## config.mk

```make
export PLATFORM = asap7
export DESIGN_NAME = rv32i_inst_encoder
export DESIGN_NICKNAME = d
export VERILOG_FILES = /design/src/rtl/rv32i_inst_encoder.sv
export SDC_FILE = /design/constraint.sdc
export NUM_CORES = 1
export LEC_CHECK = 0
export BUFFER_PORTS_ARGS = -buffer_cell BUFx2_ASAP7_75t_R
export CAP_MARGIN = 20
export CORE_MARGIN = 1
export CORE_UTILIZATION = 41
export CORNER = WC
export CTS_BUF_LIST = BUFx2_ASAP7_75t_R BUFx4_ASAP7_75t_R BUFx8_ASAP7_75t_R
export DETAILED_ROUTE_END_ITERATION = 7
export GPL_ROUTABILITY_DRIVEN = 0
export PLACE_DENSITY_LB_ADDON = 0.12
export SETUP_SLACK_MARGIN = 50.0
export SYNTH_ARGS = -nofsm -noshare
export SYNTH_HDL_FRONTEND = slang
export SYNTH_SLANG_ARGS = --single-unit
```

## constraint.sdc

```tcl
# times in ps, capacitances in fF
create_clock -name clk -period 940 [get_ports clk]
set_clock_uncertainty 15 [all_clocks]
set_input_delay 47 -clock clk [delete_from_list [all_inputs] [get_ports clk]]
set_output_delay 47 -clock clk [all_outputs]
set_load 5 [all_outputs]
```

## src/rtl/rv32i_inst_encoder.sv

```systemverilog
// RV32I field-to-word encoder: two-stage valid/ready pipeline that packs decoded
// fields by opcode format and flags unencodable field sets instead of emitting them.
module rv32i_inst_encoder #(
   parameter int COUNT_WIDTH = 32
) (
   input  logic                   clk,
   input  logic                   rst_n,
   input  logic                   in_valid,
   output logic                   in_ready,
   input  logic [6:0]             in_opcode,
   input  logic [4:0]             in_rd,
   input  logic [4:0]             in_rs1,
   input  logic [4:0]             in_rs2,
   input  logic [2:0]             in_funct3,
   input  logic [6:0]             in_funct7,
   input  logic [31:0]            in_imm,
   output logic                   out_valid,
   input  logic                   out_ready,
   output logic [31:0]            out_inst,
   output logic                   out_error,
   input  logic                   count_clear,
   output logic [COUNT_WIDTH-1:0] encoded_count,
   output logic [COUNT_WIDTH-1:0] error_count
);

   typedef enum logic [2:0] {FMT_R, FMT_I, FMT_S, FMT_B, FMT_U, FMT_J, FMT_X} fmt_e;

   typedef struct packed {
      fmt_e        fmt;
      logic        err;
      logic [6:0]  op;
      logic [4:0]  rd;
      logic [4:0]  rs1;
      logic [4:0]  rs2;
      logic [2:0]  f3;
      logic [6:0]  f7;
      logic [31:0] imm;
   } enc_req_t;

   logic [2:1] vld_pipe;
   logic       s2_free;
   enc_req_t   s1_d, s1_q;
   logic [31:0] word;
   logic       imm12_ok, b_ok, j_ok, shamt_ok;

   assign s2_free   = !vld_pipe[2] || out_ready;
   assign in_ready  = !vld_pipe[1] || s2_free;
   assign out_valid = vld_pipe[2];

   // Range checks are expressed as "upper bits are a pure sign extension".
   assign imm12_ok = (in_imm[31:11] == '0) || (in_imm[31:11] == '1);
   assign b_ok     = ((in_imm[31:12] == '0) || (in_imm[31:12] == '1)) && !in_imm[0];
   assign j_ok     = ((in_imm[31:20] == '0) || (in_imm[31:20] == '1)) && !in_imm[0];
   assign shamt_ok = (in_imm[31:5] == '0) ||
                     ((in_funct3 == 3'd5) && (in_imm[31:5] == {20'h0, 7'h20}));

   always_comb begin
      s1_d     = '0;
      s1_d.op  = in_opcode;
      s1_d.rd  = in_rd;
      s1_d.rs1 = in_rs1;
      s1_d.rs2 = in_rs2;
      s1_d.f3  = in_funct3;
      s1_d.f7  = in_funct7;
      s1_d.imm = in_imm;
      s1_d.fmt = FMT_X;
      s1_d.err = 1'b0;
      case (in_opcode)
         7'h33: begin
            s1_d.fmt = FMT_R;
            if (in_funct7 == 7'h00)
               s1_d.err = 1'b0;
            else if (in_funct7 == 7'h20)
               s1_d.err = !((in_funct3 == 3'd0) || (in_funct3 == 3'd5));
            else
               s1_d.err = 1'b1;
         end
         7'h13, 7'h03, 7'h67, 7'h73, 7'h0F: begin
            s1_d.fmt = FMT_I;
            s1_d.err = !imm12_ok;
            if ((in_opcode == 7'h13) && ((in_funct3 == 3'd1) || (in_funct3 == 3'd5)))
               s1_d.err = !shamt_ok;
            if ((in_opcode == 7'h03) && ((in_funct3 == 3'd3) || (in_funct3 == 3'd6) ||
                                         (in_funct3 == 3'd7)))
               s1_d.err = 1'b1;
         end
         7'h23: begin
            s1_d.fmt = FMT_S;
            s1_d.err = !imm12_ok;
         end
         7'h63: begin
            s1_d.fmt = FMT_B;
            s1_d.err = !b_ok || (in_funct3 == 3'd2) || (in_funct3 == 3'd3);
         end
         7'h37, 7'h17: begin
            s1_d.fmt = FMT_U;
            s1_d.err = (in_imm[11:0] != 12'h0);
         end
         7'h6F: begin
            s1_d.fmt = FMT_J;
            s1_d.err = !j_ok;
         end
         default: begin
            s1_d.fmt = FMT_X;
            s1_d.err = 1'b1;
         end
      endcase
   end

   always_comb begin
      word = '0;
      case (s1_q.fmt)
         FMT_R: word = {s1_q.f7, s1_q.rs2, s1_q.rs1, s1_q.f3, s1_q.rd, s1_q.op};
         FMT_I: word = {s1_q.imm[11:0], s1_q.rs1, s1_q.f3, s1_q.rd, s1_q.op};
         FMT_S: word = {s1_q.imm[11:5], s1_q.rs2, s1_q.rs1, s1_q.f3, s1_q.imm[4:0], s1_q.op};
         FMT_B: word = {s1_q.imm[12], s1_q.imm[10:5], s1_q.rs2, s1_q.rs1, s1_q.f3,
                        s1_q.imm[4:1], s1_q.imm[11], s1_q.op};
         FMT_U: word = {s1_q.imm[31:12], s1_q.rd, s1_q.op};
         FMT_J: word = {s1_q.imm[20], s1_q.imm[10:1], s1_q.imm[11], s1_q.imm[19:12],
                        s1_q.rd, s1_q.op};
         default: word = '0;
      endcase
      if (s1_q.err)
         word = '0;
   end

   // Stage-1 payload needs no reset; it is only observed behind vld_pipe[1].
   always_ff @(posedge clk) begin
      if (in_ready && in_valid)
         s1_q <= s1_d;
   end

   always_ff @(posedge clk) begin
      if (!rst_n) begin
         vld_pipe  <= '0;
         out_inst  <= '0;
         out_error <= 1'b0;
      end else begin
         if (in_ready)
            vld_pipe[1] <= in_valid;
         if (s2_free) begin
            vld_pipe[2] <= vld_pipe[1];
            if (vld_pipe[1]) begin
               out_inst  <= word;
               out_error <= s1_q.err;
            end
         end
      end
   end

   always_ff @(posedge clk) begin
      if (!rst_n || count_clear) begin
         encoded_count <= '0;
         error_count   <= '0;
      end else if (out_valid && out_ready) begin
         if (out_error)
            error_count <= error_count + COUNT_WIDTH'(1);
         else
            encoded_count <= encoded_count + COUNT_WIDTH'(1);
      end
   end

endmodule

```

# Word-level counts from Yosys, hierarchy flattened
# Index checks and enable logic that the tools add are counted.
dict set report totals {
  latch_bits 0
  inputBits 69
  memories 0
  regBits 167
  word_cells 94
  mem_bits_ro 0
  ram_bits 0
  out_inout_bits 99
}
dict set report classes {
  n_mul 0
  reduce_logical 42
  n_eq_ne 27
  bitwise 1
  div_mod_pow 0
  n_addsub 2
  magnitude_cmp 0
  shifts 0
  mux 7
}
# cell n
set ops {}
lappend ops {{case mux 32 bit (6 select lines)} 1}
lappend ops {{adder 32 x 1 -> 32 bit, second input constant} 2}
lappend ops {{two-way mux 32 bit} 1}
lappend ops {{== test 7 x 6 -> 1 bit, second input constant} 4}
lappend ops {{== test 7 bit, second input constant} 4}
lappend ops {{== test 27 x 6 -> 1 bit, second input constant} 1}
lappend ops {{logical NOT 27 bit} 1}
lappend ops {{case mux 4 bit (6 select lines)} 1}
lappend ops {{== test 21 bit, second input constant} 1}
lappend ops {{logical NOT 21 bit} 1}
lappend ops {{== test 20 bit, second input constant} 1}
lappend ops {{logical NOT 20 bit} 1}
lappend ops {{== test 3 bit, second input constant} 5}
lappend ops {{== test 7 x 5 -> 1 bit, second input constant} 2}
lappend ops {{logical OR 1 bit} 13}
lappend ops {{== test 12 bit, second input constant} 1}
lappend ops {{== test 3 x 2 -> 1 bit, second input constant} 4}
lappend ops {{logical NOT 12 bit} 1}
lappend ops {{nonzero test 12 bit} 1}
lappend ops {{logical NOT 1 bit} 9}
lappend ops {{== test 7 x 2 -> 1 bit, second input constant} 1}
lappend ops {{== test 7 x 4 -> 1 bit, second input constant} 1}
lappend ops {{logical AND 1 bit} 7}
lappend ops {{logical NOT 7 bit} 1}
lappend ops {{7 further kinds} 14}

# Depth between registers and ports, before layout
# Gate-level depths: netlist (run 1).
dict set report depth {
  ltp_word 7
  mapped_depth 8
  depth_no_buf 6
}

# Worst setup path after synthesis (run 1)
# OpenSTA, ideal clock, no wires.
dict set report synth_timing {
  path_kind {register to register}
  start {register vld_pipe[2] (netlist bit)}
  end {register error_count[21]}
  setup_slack_ps 378.4
  period_less_slack_ps 561.6
  path_buffers 2
  setup_ps 29.6
  t_required_ps 895.4
  path_stages_with_launch 9
  t_arrival_ps 517.0
  path_cell_list {DFFHQNx1 BUFx6f OR2x2 OR5x1 OR5x1 BUFx3 OR3x1 OAI21x1 AND3x1}
}
dict set report synth_between {
  elab_chain_len 2
}
# item line_no
set synth_lines {}
lappend synth_lines {{from (decl)} 40} ;# logic [2:1] vld_pipe;
lappend synth_lines {{logical AND 1 bit} 155} ;# end else if (out_valid && out_ready) begin
lappend synth_lines {{AND reduction 2 bit (no line)} -}
lappend synth_lines {{to (signal assigned)} 157} ;# error_count <= error_count + COUNT_WIDTH'(1);
lappend synth_lines {{to (decl)} 23} ;# output logic [COUNT_WIDTH-1:0] error_count
# No other way between the ends.
# A chain may end at the register's enable or synchronous reset.

# Final worst setup path (run 1)
dict set report layout_timing {
  start {register vld_pipe[2] (netlist bit)}
  end {register error_count[31]}
}
# The elaborated chain is that of the path after synthesis.

==> results of run 1 <==
[per-stage QoR]
stage / util (%) / instance area [sq um] / instances / hold slack (ps)
floorplan: - / 114 / 881 / 44.7
global placement: 46.1 / 126 / 1123 / 70.4
detailed placement: 46.1 / 126 / 1123 / 70.9
CTS: 52.5 / 143 / 1320 / 0.196
global route: 52.9 / 144 / 1336 / 0.285
finish: 52.9 / 144 / 1336 / 4.69
[kinds of logic after synthesis]
kind of cell	count (synthesis)
flops	167
simple gates	321
compound gates	196
buf+inv	170
xor+xnor	27
[repair_timing]
action / 4_1_cts / 5_1_grt
setup buffers: 0 / 0
hold endpoints to repair: 69 / 16
hold buffers: 165 / 16
endpoints found under the setup margin: 0 / 0
[cell usage in the layout, fill, tap and decap left out, types with 2 or more instances in the layout]
cell / n
AND2x2_ASAP7_75t_R: 61
AND3x1_ASAP7_75t_R: 45
AND4x1_ASAP7_75t_R: 8
AO21x1_ASAP7_75t_R: 75
AO22x1_ASAP7_75t_R: 3
AO32x1_ASAP7_75t_R: 6
AOI22x1_ASAP7_75t_R: 6
BUFx2_ASAP7_75t_R: 354
BUFx8_ASAP7_75t_R: 17
CKINVDCx5p33_ASAP7_75t_R: 3
DFFHQNx1_ASAP7_75t_R: 166
INVx1_ASAP7_75t_R: 116
INVx5_ASAP7_75t_R: 4
INVx6_ASAP7_75t_R: 3
NAND2x1_ASAP7_75t_R: 32
NOR2x1_ASAP7_75t_R: 67
NOR3x1_ASAP7_75t_R: 2
OA211x2_ASAP7_75t_R: 11
OA21x2_ASAP7_75t_R: 28
OAI21x1_ASAP7_75t_R: 19
OAI22x1_ASAP7_75t_R: 44
OR2x2_ASAP7_75t_R: 11
OR3x1_ASAP7_75t_R: 44
OR4x1_ASAP7_75t_R: 33
OR5x1_ASAP7_75t_R: 16
XNOR2x1_ASAP7_75t_R: 3
XNOR2x2_ASAP7_75t_R: 23
[power by group]
part	internal [mW]	switching [mW]	total, mW
Clock	0.0576	0.0676	0.125
Combinational	0.0244	0.0205	0.0463
Sequential	0.173	0.00670	0.181
Total	0.255	0.0948	0.352
[final timing paths]
| kind | cells past startpoint | slack (ps) | start | end |
|---|---|---|---|---|
| setup / recovery | 6 | 309 | vld_pipe[2]$_SDFFE_PN0P_ | error_count[31]$_SDFFE_PP0P_ |
| hold / removal | 4 | 5 | out_ready | vld_pipe[2]$_SDFFE_PN0P_ |
| setup reg to reg | 6 | 309 | vld_pipe[2]$_SDFFE_PN0P_ | error_count[31]$_SDFFE_PP0P_ |
| hold reg to reg | 2 | 83 | s1_q[46]$_DFFE_PP_ | s1_q[46]$_DFFE_PP_ |
[layer usage]
metal,up-vias,share of wire (%)
M5,0,3.3
M6,0,0
M4,94,7.5
M2,4660,41
M7,-,0
M3,414,48
M1,3623,-
[registers in the layout (all words and copies together), names as in the netlist]
register / count
s1_q: 68
encoded_count: 32
error_count: 32
out_inst: 32
vld_pipe: 2
out_error: 1
[worst register-to-register path: cells and delay by family, from the launching register on]
kind	cells	stage delay (ps)
AND/OR/NAND/NOR	4	414
flip-flops	1	112
AO/OA/AOI/OAI	2	84
[area by class of cell]
type                       count  area (sq um)
clock buffer                  19          3.15
clock inverter                13          2.22
fill                        1518           129
inverter                     116          5.07
multi-input combinational    544          55.8
sequential                   167          48.7
tap                          122          3.56
timing repair buffer         355          25.9
==> results list, run 1 <==
- Via count of the first global-routing pass: 8242
- By count the netlist is led by DFFHQNx1_ASAP7_75t_R, INVx1_ASAP7_75t_R, AO21x1_ASAP7_75t_R.
- DFFHQNx1_ASAP7_75t_R takes more of the synthesized area than any other cell.
- The layer flagged by global routing as most heavily used is M2.
* Distinct cells, synth: 32
- Fraction of layout cells with a size suffix above 1: 43.3%
- Counting the buffers created by CTS gives 17.
* Remaining number of nets flagged by the antenna check after routing: 0
* Critical Path Max Stage Delay: 143 ps
- After layout, the worst path uses 67.1% of the clock period.
* Die X: 18.6 um
* # resized after CTS: 0
* M3 GRT Util: 17.5%
- Total power divided by cell area: 2440 mW/mm^2
- The detailed router finished its first iteration with 203 violations.
- Slew Limit Headroom: 31.5%
- In the post-synthesis netlist, the cell with the most instances is DFFHQNx1_ASAP7_75t_R.
- Once detailed placement completed, the half-perimeter wirelength came to 1800 um.
- The final count of pins violating max slew came to 0.
* Layout Area Growth over Synthesis: 27.1%
- The most used flip-flop cell after synthesis is DFFHQNx1_ASAP7_75t_R.
- After Yosys synthesis, and, or, nand and nor cells account for 25.9% of the synthesized area.
* Core Box Area: 273 sq um
- The setup path with the least slack is of type flip-flop to flip-flop.
- Leakage: 1910 nW
* Post-layout net count: 1270
- Cells along the critical path: OR2x2 > OR5x1 > OR5x1 > OR5x1 > OA21x2 > OA21x2
- Overflow left after global routing: 0
- GR M4 Demand/Resource: 2.46%
* CTS clk-pin slew, worst paths: 27 ps
- In this run the vertical extent of the chip is 18.6 um.
- In this run the mean area of a mapped cell was 0.129 sq um.
* Cell with the largest stage delay on the worst path: OR5x1_ASAP7_75t_R
- TritonCTS built the clock tree.
* Proportion of synthesized flip-flops having asynchronous set or reset: 0%
- Dividing the detail-routed wire length by the instance count gives 1.87 um.
- The tightest min-delay check is of the input pin to flip-flop type.
- Setup slack on the critical path of the routed design comes to 309 ps.
- Number of antenna diodes: 0
- Sequential elements use 42.9% of the synthesized area.
- Row generation in the floorplan step produced 61 rows.
* Number of I/O pins: 168
- Signal arrival time at the worst endpoint: 725 ps
- Pre-Repair DR Iteration Count: 4
- TritonCTS Sinks: 167
- DR WL M3: 1210 um
- Global routing consumed, on the M2 layer, 20.3% of the routing resources.
- In the global route stage, overall resource usage came out at 8.73%.
- Reported max-cap violation count: 0
- Most frequent cell on the critical path: OR5x1_ASAP7_75t_R
* Synthesized netlist cell count: 881
- Post-route DRC violation count: 0
- The synthesized netlist devotes 19.4% of its cell area to compound gates.
* Clock tree root buffer cell: BUFx4_ASAP7_75t_R
- The number of buffers and inverters on the critical path is 0.
* Final hold viol count: 0
- OpenSTA, run right after detailed placement, puts the worst setup slack at 315 ps.
* Longest Clk Path Bufs: 2
- The detailed router put a total of 1020 um of wire on M2.
- Critical Path RT: 1034 ps
- Share of Yosys cell area claimed by the top area cell type: 42.9%
* Initial core utilization: 41.6%
- Synthesized net count: 950
* Post-Route WL: 2500 um
- Post-Route Setup TNS: 0 ps
* Kind of cell with the highest combined delay on the critical path: simple AND/OR/NAND/NOR gates
- Max Clock Freq: 1580 MHz
* Finish-stage setup viols: 0
* Post-route minimum period: 631 ps
- Fraction of synthesized cell area in xor and xnor cells: 3.85%
- Overall power of the completed layout: 0.352 mW
- First-pass GRT wire length: 3950 um
- Post-synthesis share of cell area spent on full adders, half adders and majority gates: 0%
- At the later pin of the worst-skew pair, clock insertion delay measures 119 ps.
- In the post-synthesis netlist, the biggest area contributors are DFFHQNx1_ASAP7_75t_R, AO21x1_ASAP7_75t_R, OAI22x1_ASAP7_75t_R.
- The floorplan step defined a die boundary enclosing 348 sq um.
- For this run, the number of Yosys warnings is 1.
- The worst setup path is captured at a flip-flop.
- The H-tree was split into 4 levels.
- Nature of the critical path startpoint: flip-flop
- For the pin with the worst max-slew slack, the measured transition is 219 ps.
* RSZ-0062 raised after global routing: false
- The routed design uses 187 um of M4 wire.
* Via/cell ratio: 6.58
- In this run the cell area of the synthesized design comes to 114 sq um.
- Detailed routing inserted a total of 8791 vias.
* Result of the run: finished clean
- Maximum number of pins on one net before global-route repair: 62
- By area, the combinational part of the netlist is dominated by simple AND/OR/NAND/NOR gates.
* Flops & latches, synth: 167
* IO Port Bufs: 167
* Maximum vdd drop: 0.00139 V
- Critical-path maximum fanout: 16
No activity file was read; power rests on OpenSTA's default activity.
==> run 2: changes to the inputs <==
clock period = 530 ps   (was 940 ps; I/O delays follow)
==> run 2 against run 1 <==
Effect of this change: fmax grew 24%; flip-flop and latch count did not move; via count is 5.6% higher; count of clock-buffer cells in the layout shrank 1; register-to-register slack worse by 290 ps; combinational power rose by 96%; sequential share of layout area fell by 2.1 points; largest cell class unchanged; largest power group unchanged.
==> results list, run 2 (synthesis gave the netlist of run 1 again) <==
- The wire length on M4 was 179 um (-4.3%).
* Number of I/O pins: 168 (unchanged)
* Post-placement worst setup slack: 4.90 ps (-310 ps)
* First-pass GRT wire length: 4120 um (+4.2%)
- Slew Limit Headroom: 41.1% (+9.6 points)
- The worst setup path is captured at a flip-flop.
- Floorplan die height: 18.6 um (unchanged)
* Nature of the critical path startpoint: flip-flop
* Number of H-tree levels: 4 (unchanged)
* Signal arrival time at the worst endpoint: 604 ps (-121 ps)
- Critical path class: flip-flop to flip-flop
- Worst hold-check slack: 5.22 ps (+0.523 ps)
* Max Clock Freq: 1970 MHz (+24%)
- The detailed-route via count was 9279 (+5.6%).
* M2 Routed Length: 1080 um (+5.8%)
* First DRT Iteration DRCs: 195 (-3.9%)
- The final setup violation count is 0 (unchanged).
- The site row count is 61 (unchanged).
- The peak fanout along the critical path is 6 (-10).
- The highest ir drop seen on vdd is 0.00169 V (+21%).
- Core Box Area: 273 sq um (unchanged)
- Longest Clk Path Bufs: 2 (unchanged)
- Number of antenna diodes: 0 (unchanged)
- The utilization of the core after routing is 56.4% (+3.5 points).
* Reported max-cap violation count: 0 (unchanged)
- Result of the run: finished clean
- The final total power is 0.637 mW (+81%).
- The flip-flop count of the largest register after layout is 68 (unchanged).
* Hold depth: 3 (-1)
- Hold/Removal Path Class: input pin to flip-flop
* Final Max Tran Viols: 0 (unchanged)
- Most common cell after layout, fill and taps aside: BUFx2_ASAP7_75t_R
- Reg2Reg Setup Slack: 22 ps (-287 ps)
- The area of all placed cells without fillers is 154 sq um (+6.5%).
- The pin count of the biggest net entering global routing was 36 (-42%).
* R2R cell count: 7 (+1)
- The starting density of the core is 41.6% (unchanged).
* Area after detailed placement: 129 sq um (+2.9%)
- Register with the most flip-flops: s1_q
* DP Wirelength: 1850 um (+2.4%)
- Overflow left after global routing: 0 (unchanged)
- Endpoint of the worst-slack reg-to-reg timing path: error_count[31]$_SDFFE_PP0P_
* Via/cell ratio: 6.41 (-2.6%)
* Pre-Repair DR Iteration Count: 3 (-1)
* Post-route minimum period: 508 ps (-123 ps)
* Insertion delay to the later sink of the worst-skew pair: 120 ps (about the same)
* Crit Reg-Reg Startpoint: vld_pipe[2]$_SDFFE_PN0P_
- Via count of the first global-routing pass: 8713 (+5.7%)
- The count of antenna-violating nets left after detailed routing was 0 (unchanged).
* TritonCTS clock tree: done
- The clock-pin slew on the worst setup and hold paths came to 30 ps (+2 ps).
- The total count of hold-check failures in the final report was 0 (unchanged).
- Layout Area Growth over Synthesis: 35.4%
* GRT Util Overall: 9.07% (+0.34 points)
- The post-route clock period utilization was 95.9% (+29 points).
- Post-route DRC violation count: 0 (unchanged)
- The wire length after detailed routing was 2610 um (+4.2%).
* Critical Path RT: 626 ps (-408 ps)
* Total power divided by cell area: 4140 mW/mm^2 (+70%)
- The worst-margin pin slew was 188 ps (-30.8 ps).
- Post-layout net count: 1382 (+8.8%)
- The library cells used most frequently in the layout, excluding fill and tap cells, are BUFx2_ASAP7_75t_R, DFFHQNx1_ASAP7_75t_R, INVx1_ASAP7_75t_R.
- Worst hold endpoint: encoded_count[5]$_SDFFE_PP0P_
- The post-route worst setup slack came to 21.9 ps (-287 ps).
* TritonCTS Sinks: 167 (unchanged)
* Leakage: 2080 nW (+8.8%)
* IO Port Bufs: 167 (unchanged)
- The proportion of layout cells with a drive suffix above 1 was 48.2% (+4.9 points).
* DR WL M3: 1280 um (+5.9%)
- Clock tree synthesis selected as its root buffer the cell BUFx4_ASAP7_75t_R.
- The per-cell routed wire length is 1.80 um (-3.9%).
- The area of the die was 348 sq um (unchanged).
- The CTS buffer count came to 17 (unchanged).
- Beginning of the worst hold path: rst_n
- RSZ-0062 raised after global routing: true
* Die X: 18.6 um (unchanged)
## run 2: worst max-delay path by stage
| stage | startpoint | to | slack (ps) | cells past startpoint |
|---|---|---|---|---|
| floorplan | vld_pipe[2]$_SDFFE_PN0P_ | error_count[21]$_SDFFE_PP0P_ | -30 | 8 |
| global placement | encoded_count[11]$_SDFFE_PP0P_ | encoded_count[31]$_SDFFE_PP0P_ | 8 | 6 |
| detailed placement | encoded_count[11]$_SDFFE_PP0P_ | encoded_count[31]$_SDFFE_PP0P_ | 5 | 6 |
| CTS | vld_pipe[2]$_SDFFE_PN0P_ | error_count[31]$_SDFFE_PP0P_ | 15 | 7 |
| global route | vld_pipe[2]$_SDFFE_PN0P_ | error_count[31]$_SDFFE_PP0P_ | 8 | 7 |
| finish | vld_pipe[2]$_SDFFE_PN0P_ | error_count[31]$_SDFFE_PP0P_ | 22 | 7 |
## run 2: report_power, final
group	switching [mW]	leakage, nW	total, mW	internal, mW
combinational	0.0396	1540	0.0906	0.0495
sequential	0.0112	459	0.319	0.307
clock	0.127	83.7	0.227	0.100
total	0.177	2080	0.637	0.457
## run 2: what timing repair did
| item | CTS | global route |
|---|---|---|
| cloned | 2 | 0 |
| setup endpoints to repair | 29 | 42 |
| setup buffers | 15 | 11 |
| hold buffers | 213 | 8 |
| pin swaps | 21 | 23 |
| resized for setup | 5 | 2 |
| endpoints found under the hold margin | 70 | 8 |
## run 2: cell type report
type                    instances  area, sq um
fillers                      1544          119
repair buffers                466         34.5
well taps                     122         3.56
clock buffers                  18         2.97
inverters                     116         5.07
clock inverters                14         3.06
multi-input cells             545         56.0
flip-flops and latches        167         48.7
## run 2: layer usage
metal | GRT usage (%) | part of all wire (%)
M7 | 0 | 0
M6 | 0 | 0
M4 | 2.64 | 6.9
M3 | 18.8 | 49
M5 | 1.97 | 2.5
M2 | 20.8 | 41
## run 2: through the flow
| stage | cells | TNS [ps] |
|---|---|---|
| after global routing | 1448 | 0 |
| after CTS | 1429 | 0 |
| after global placement | 1167 | 0 |
| final | 1448 | 0 |
| after detailed placement | 1167 | 0 |
| after floorplan | 881 | -200 |
## run 2: worst max-delay path: stages, from the launching register on
cell and delay (ps):
DFFHQNx1_ASAP7_75t_R 82, OR2x2_ASAP7_75t_R 43, OR5x1_ASAP7_75t_R 70, OR5x1_ASAP7_75t_R 85, BUFx6f_ASAP7_75t_R 38, OR5x1_ASAP7_75t_R 86, OA21x2_ASAP7_75t_R 47, OA21x2_ASAP7_75t_R 36
==> run 3: changes to the inputs <==
GPL_TIMING_DRIVEN = 0   (was not set)
clock period = 510 ps   (was 530 ps; I/O delays follow)
==> run 3 against run 2 <==
Effect of this change: cell count up 2.1%; the flow now finishes with violations (setup timing); die area unchanged; non-clock buffer count up 32; highest routed layer unchanged; cell area up 2.2%; setup slack worse by 54 ps.
==> results list, run 3 (synthesis gave the netlist of run 1 again) <==
- Maximum vdd drop: 0.00368 V (+120%)
* Initial core utilization: 41.6% (unchanged)
- M2 Routed Length: 1100 um (+1.8%)
- Most common cell after layout, fill and taps aside: BUFx2_ASAP7_75t_R
- Critical path class: flip-flop to flip-flop
- Pre-Repair DR Iteration Count: 3 (unchanged)
- The clock network fraction of total power is 34.7% (-1.0 points).
- The all-layer global routing usage was 9.69% (+0.62 points).
- Number of H-tree levels: 4 (unchanged)
- Among all stages on the critical path, the largest delay is contributed by DFFHQNx1_ASAP7_75t_R.
* Final hold viol count: 0 (unchanged)
- The count of clock tree sinks was 167 (unchanged).
* Die ar.: 348 sq um (unchanged)
- The number of top-level pins was 168 (unchanged).
- Maximum number of pins on one net before global-route repair: 17 (-53%)
* Total power divided by cell area: 4170 mW/mm^2 (+0.73%)
- The area of all placed cells without fillers came to 157 sq um (+2.2%).
- Overflow left after global routing: 0 (unchanged)
* Slew at the pin closest to its max-slew limit: 123 ps (-65.8 ps)
* Via count of the first global-routing pass: 9050 (+3.9%)
* Hold/Removal Path Class: input pin to flip-flop
- Cell Count Post-Placement: 1168 (+0.086%)
- Nature of the critical path startpoint: flip-flop
- Commonest non-fill, non-tap cells in the layout: BUFx2_ASAP7_75t_R, DFFHQNx1_ASAP7_75t_R, INVx1_ASAP7_75t_R
- Via/cell ratio: 6.42 (+0.20%)
- The number of non-filler instances in the completed layout is 1478 (+2.1%).
* Register with the most flip-flops: s1_q
* RSZ-0062 raised after global routing: true
- Period utilisation layout: 106% (+10 points)
* Sequential share of power: 50.5% (+0.4 points)
- The worst hold slack across all endpoints was 4.47 ps (-0.747 ps).
- Buf+Inv Stages, Crit Path: 1 (unchanged)
- The number of remaining DRC errors was 0 (unchanged).
- Number of antenna diodes: 0 (unchanged)
- Grouping stages by cell kind, the critical path spends the most delay in simple AND/OR/NAND/NOR gates.
- STA classifies the critical path endpoint as a flip-flop.
* Fraction of layout cells with a size suffix above 1: 49.6% (+1.4 points)
* Leakage: 2190 nW (+5.2%)
- Number of flip-flops under the largest register name: 68 (unchanged)
- The standard cell area after detailed placement is 129 sq um (about the same).
- The final count of pins violating max slew was 0 (unchanged).
* Count of vias placed by the detailed router: 9490 (+2.3%)
* Violated checks: setup timing
- First-pass GRT wire length: 4360 um (+5.9%)
- The DRC violation total after the first TritonRoute iteration came to 270 (+38%).
* Clock tree root buffer cell: BUFx4_ASAP7_75t_R
* Critical Path RT: 589 ps (-37 ps)
- TritonCTS built the clock tree.
- The die extent in x came to 18.6 um (unchanged).
- Post-Route WL: 2810 um (+7.6%)
- Number of fill cells: 1514 (-1.9%)
* Switching power total: 0.180 mW (+1.3%)
- The switching share of total power is 27.4% (-0.44 points).
- The peak fanout along the critical path came to 6 (unchanged).
- The die height is 18.6 um (unchanged).
* Result of the run: complete, but fails checks
- The area growth from synthesis to layout is 38.4%.
- Critical Path Max Stage Delay: 86 ps (about the same)
* Core Box Area: 273 sq um (unchanged)
- Remaining number of nets flagged by the antenna check after routing: 0 (unchanged)
- The worst relative slew slack was 61.7% (+21 points).
* Insertion delay to the later sink of the worst-skew pair: 118 ps (-2 ps)
* DP Wirelength: 1990 um (+7.9%)
- The internal power summed over all cells was 0.473 mW (+3.6%).
- IO Port Bufs: 165 (-1.2%)
- The register-to-register setup slack was -32 ps (-54 ps).
* Post-layout net count: 1413 (+2.2%)
- The clock-pin slew on the worst setup and hold paths is 33 ps (+3 ps).
- WL per Instance: 1.90 um (+5.4%)
- The wire length on M4 is 204 um (+14%).
* Cells along the critical path: OR4x1 > OR5x1 > OR4x1 > BUFx6f > OR5x1 > XNOR2x2 > AND2x2
* Reported max-cap violation count: 0 (unchanged)
- The final setup violation count is 29 (+29).
* Post-route minimum period: 542 ps (+33.6 ps)
- Post-route worst setup slack: -31.7 ps (-53.6 ps)
- The site row count came to 61 (unchanged).
- The buffer levels on the longest clock path came to 2 (unchanged).
- Total clock buffers created by CTS: 17 (unchanged)
- The upper clock frequency limit is 1850 MHz (-6.2%).
- The data arrival at the endpoint of the critical path was 621 ps (+17 ps).
- The power share of the combinational group is 14.8% (+0.6 points).
* DR WL M3: 1420 um (+11%)
run 3: cell types whose count changed in the layout (fill, tap and decap cells not counted), moves of 2 or more:
cell                 previous run  this run
NOR2x2_ASAP7_75t_R              0         2
NOR2x1_ASAP7_75t_R             67        65
BUFx3_ASAP7_75t_R               8        21
BUFx4f_ASAP7_75t_R              0         7
BUFx6f_ASAP7_75t_R              6        15
BUFx12f_ASAP7_75t_R             0         3
run 3: cell type report:
class / instances / area [sq um] / share of cell area (%)
timing repair buffer: 444 / 33.5 / 21.3
clock inverter: 13 / 2.26 / 1.44
tap: 122 / 3.56 / 2.26
sequential: 167 / 48.7 / 31.0
clock buffer: 18 / 2.97 / 1.89
buffer: 54 / 5.04 / 3.21
inverter: 116 / 5.07 / 3.23
multi-input combinational: 544 / 56.1 / 35.7
run 3: path summary, 6_finish.rpt:
check,from,end,depth (start not counted)
hold reg to reg,s1_q[45]$_DFFE_PP_,s1_q[45]$_DFFE_PP_,2
hold / removal,in_rs1[4],s1_q[51]$_DFFE_PP_,5
setup reg to reg,encoded_count[9]$_SDFFE_PP0P_,encoded_count[31]$_SDFFE_PP0P_,7
setup / recovery,encoded_count[9]$_SDFFE_PP0P_,encoded_count[31]$_SDFFE_PP0P_,7
run 3: timing repair:
item                                   4_1_cts  5_1_grt
pin swaps                                   29       36
endpoints found under the hold margin       93        9
setup buffers                               34       20
resized for setup                           25       45
setup endpoints to repair                   58       70
gates cloned                                 0        1
hold buffers                               215        9
run 3: per-layer routing:
metal | vias up | part of all wire [%] | GRT usage, %
M1 | 3907 | - | -
M2 | 5054 | 39 | 21.4
M3 | 443 | 51 | 20.8
M4 | 86 | 7.3 | 2.74
M5 | 0 | 2.7 | 2.10
M6 | 0 | 0 | 0
M7 | - | 0 | 0
run 3: power by group through the flow:
stage | registers, mW | clock network (mW) | logic, mW
6_report | 0.331 | 0.227 | 0.0969
5_1_grt | 0.332 | 0.239 | 0.101
4_1_cts | 0.331 | 0.230 | 0.0935
3_5_place_dp | 0.342 | 0 | 0.0694
3_3_place_gp | 0.342 | 0 | 0.0691
2_1_floorplan | 0.340 | 0 | 0.0512
run 3: worst reg2reg max path, stage delays in order, from the launching register on:
cell and delay [ps]:
DFFHQNx1_ASAP7_75t_R 86, OR4x1_ASAP7_75t_R 68, OR5x1_ASAP7_75t_R 82, OR4x1_ASAP7_75t_R 74, BUFx6f_ASAP7_75t_R 39, OR5x1_ASAP7_75t_R 78, XNOR2x2_ASAP7_75t_R 48, AND2x2_ASAP7_75t_R 28
run 3: stage by stage:
step                TNS, ps  setup slack (ps)  util, %  power, mW
floorplan              -609             -50.0        -      0.391
global placement      -1402             -87.3     47.4      0.411
CTS                    -502             -41.9     56.3      0.654
finish                 -440             -31.7     57.6      0.655
detailed placement    -1411             -87.2     47.4      0.411
global route           -859             -45.2     57.6      0.672
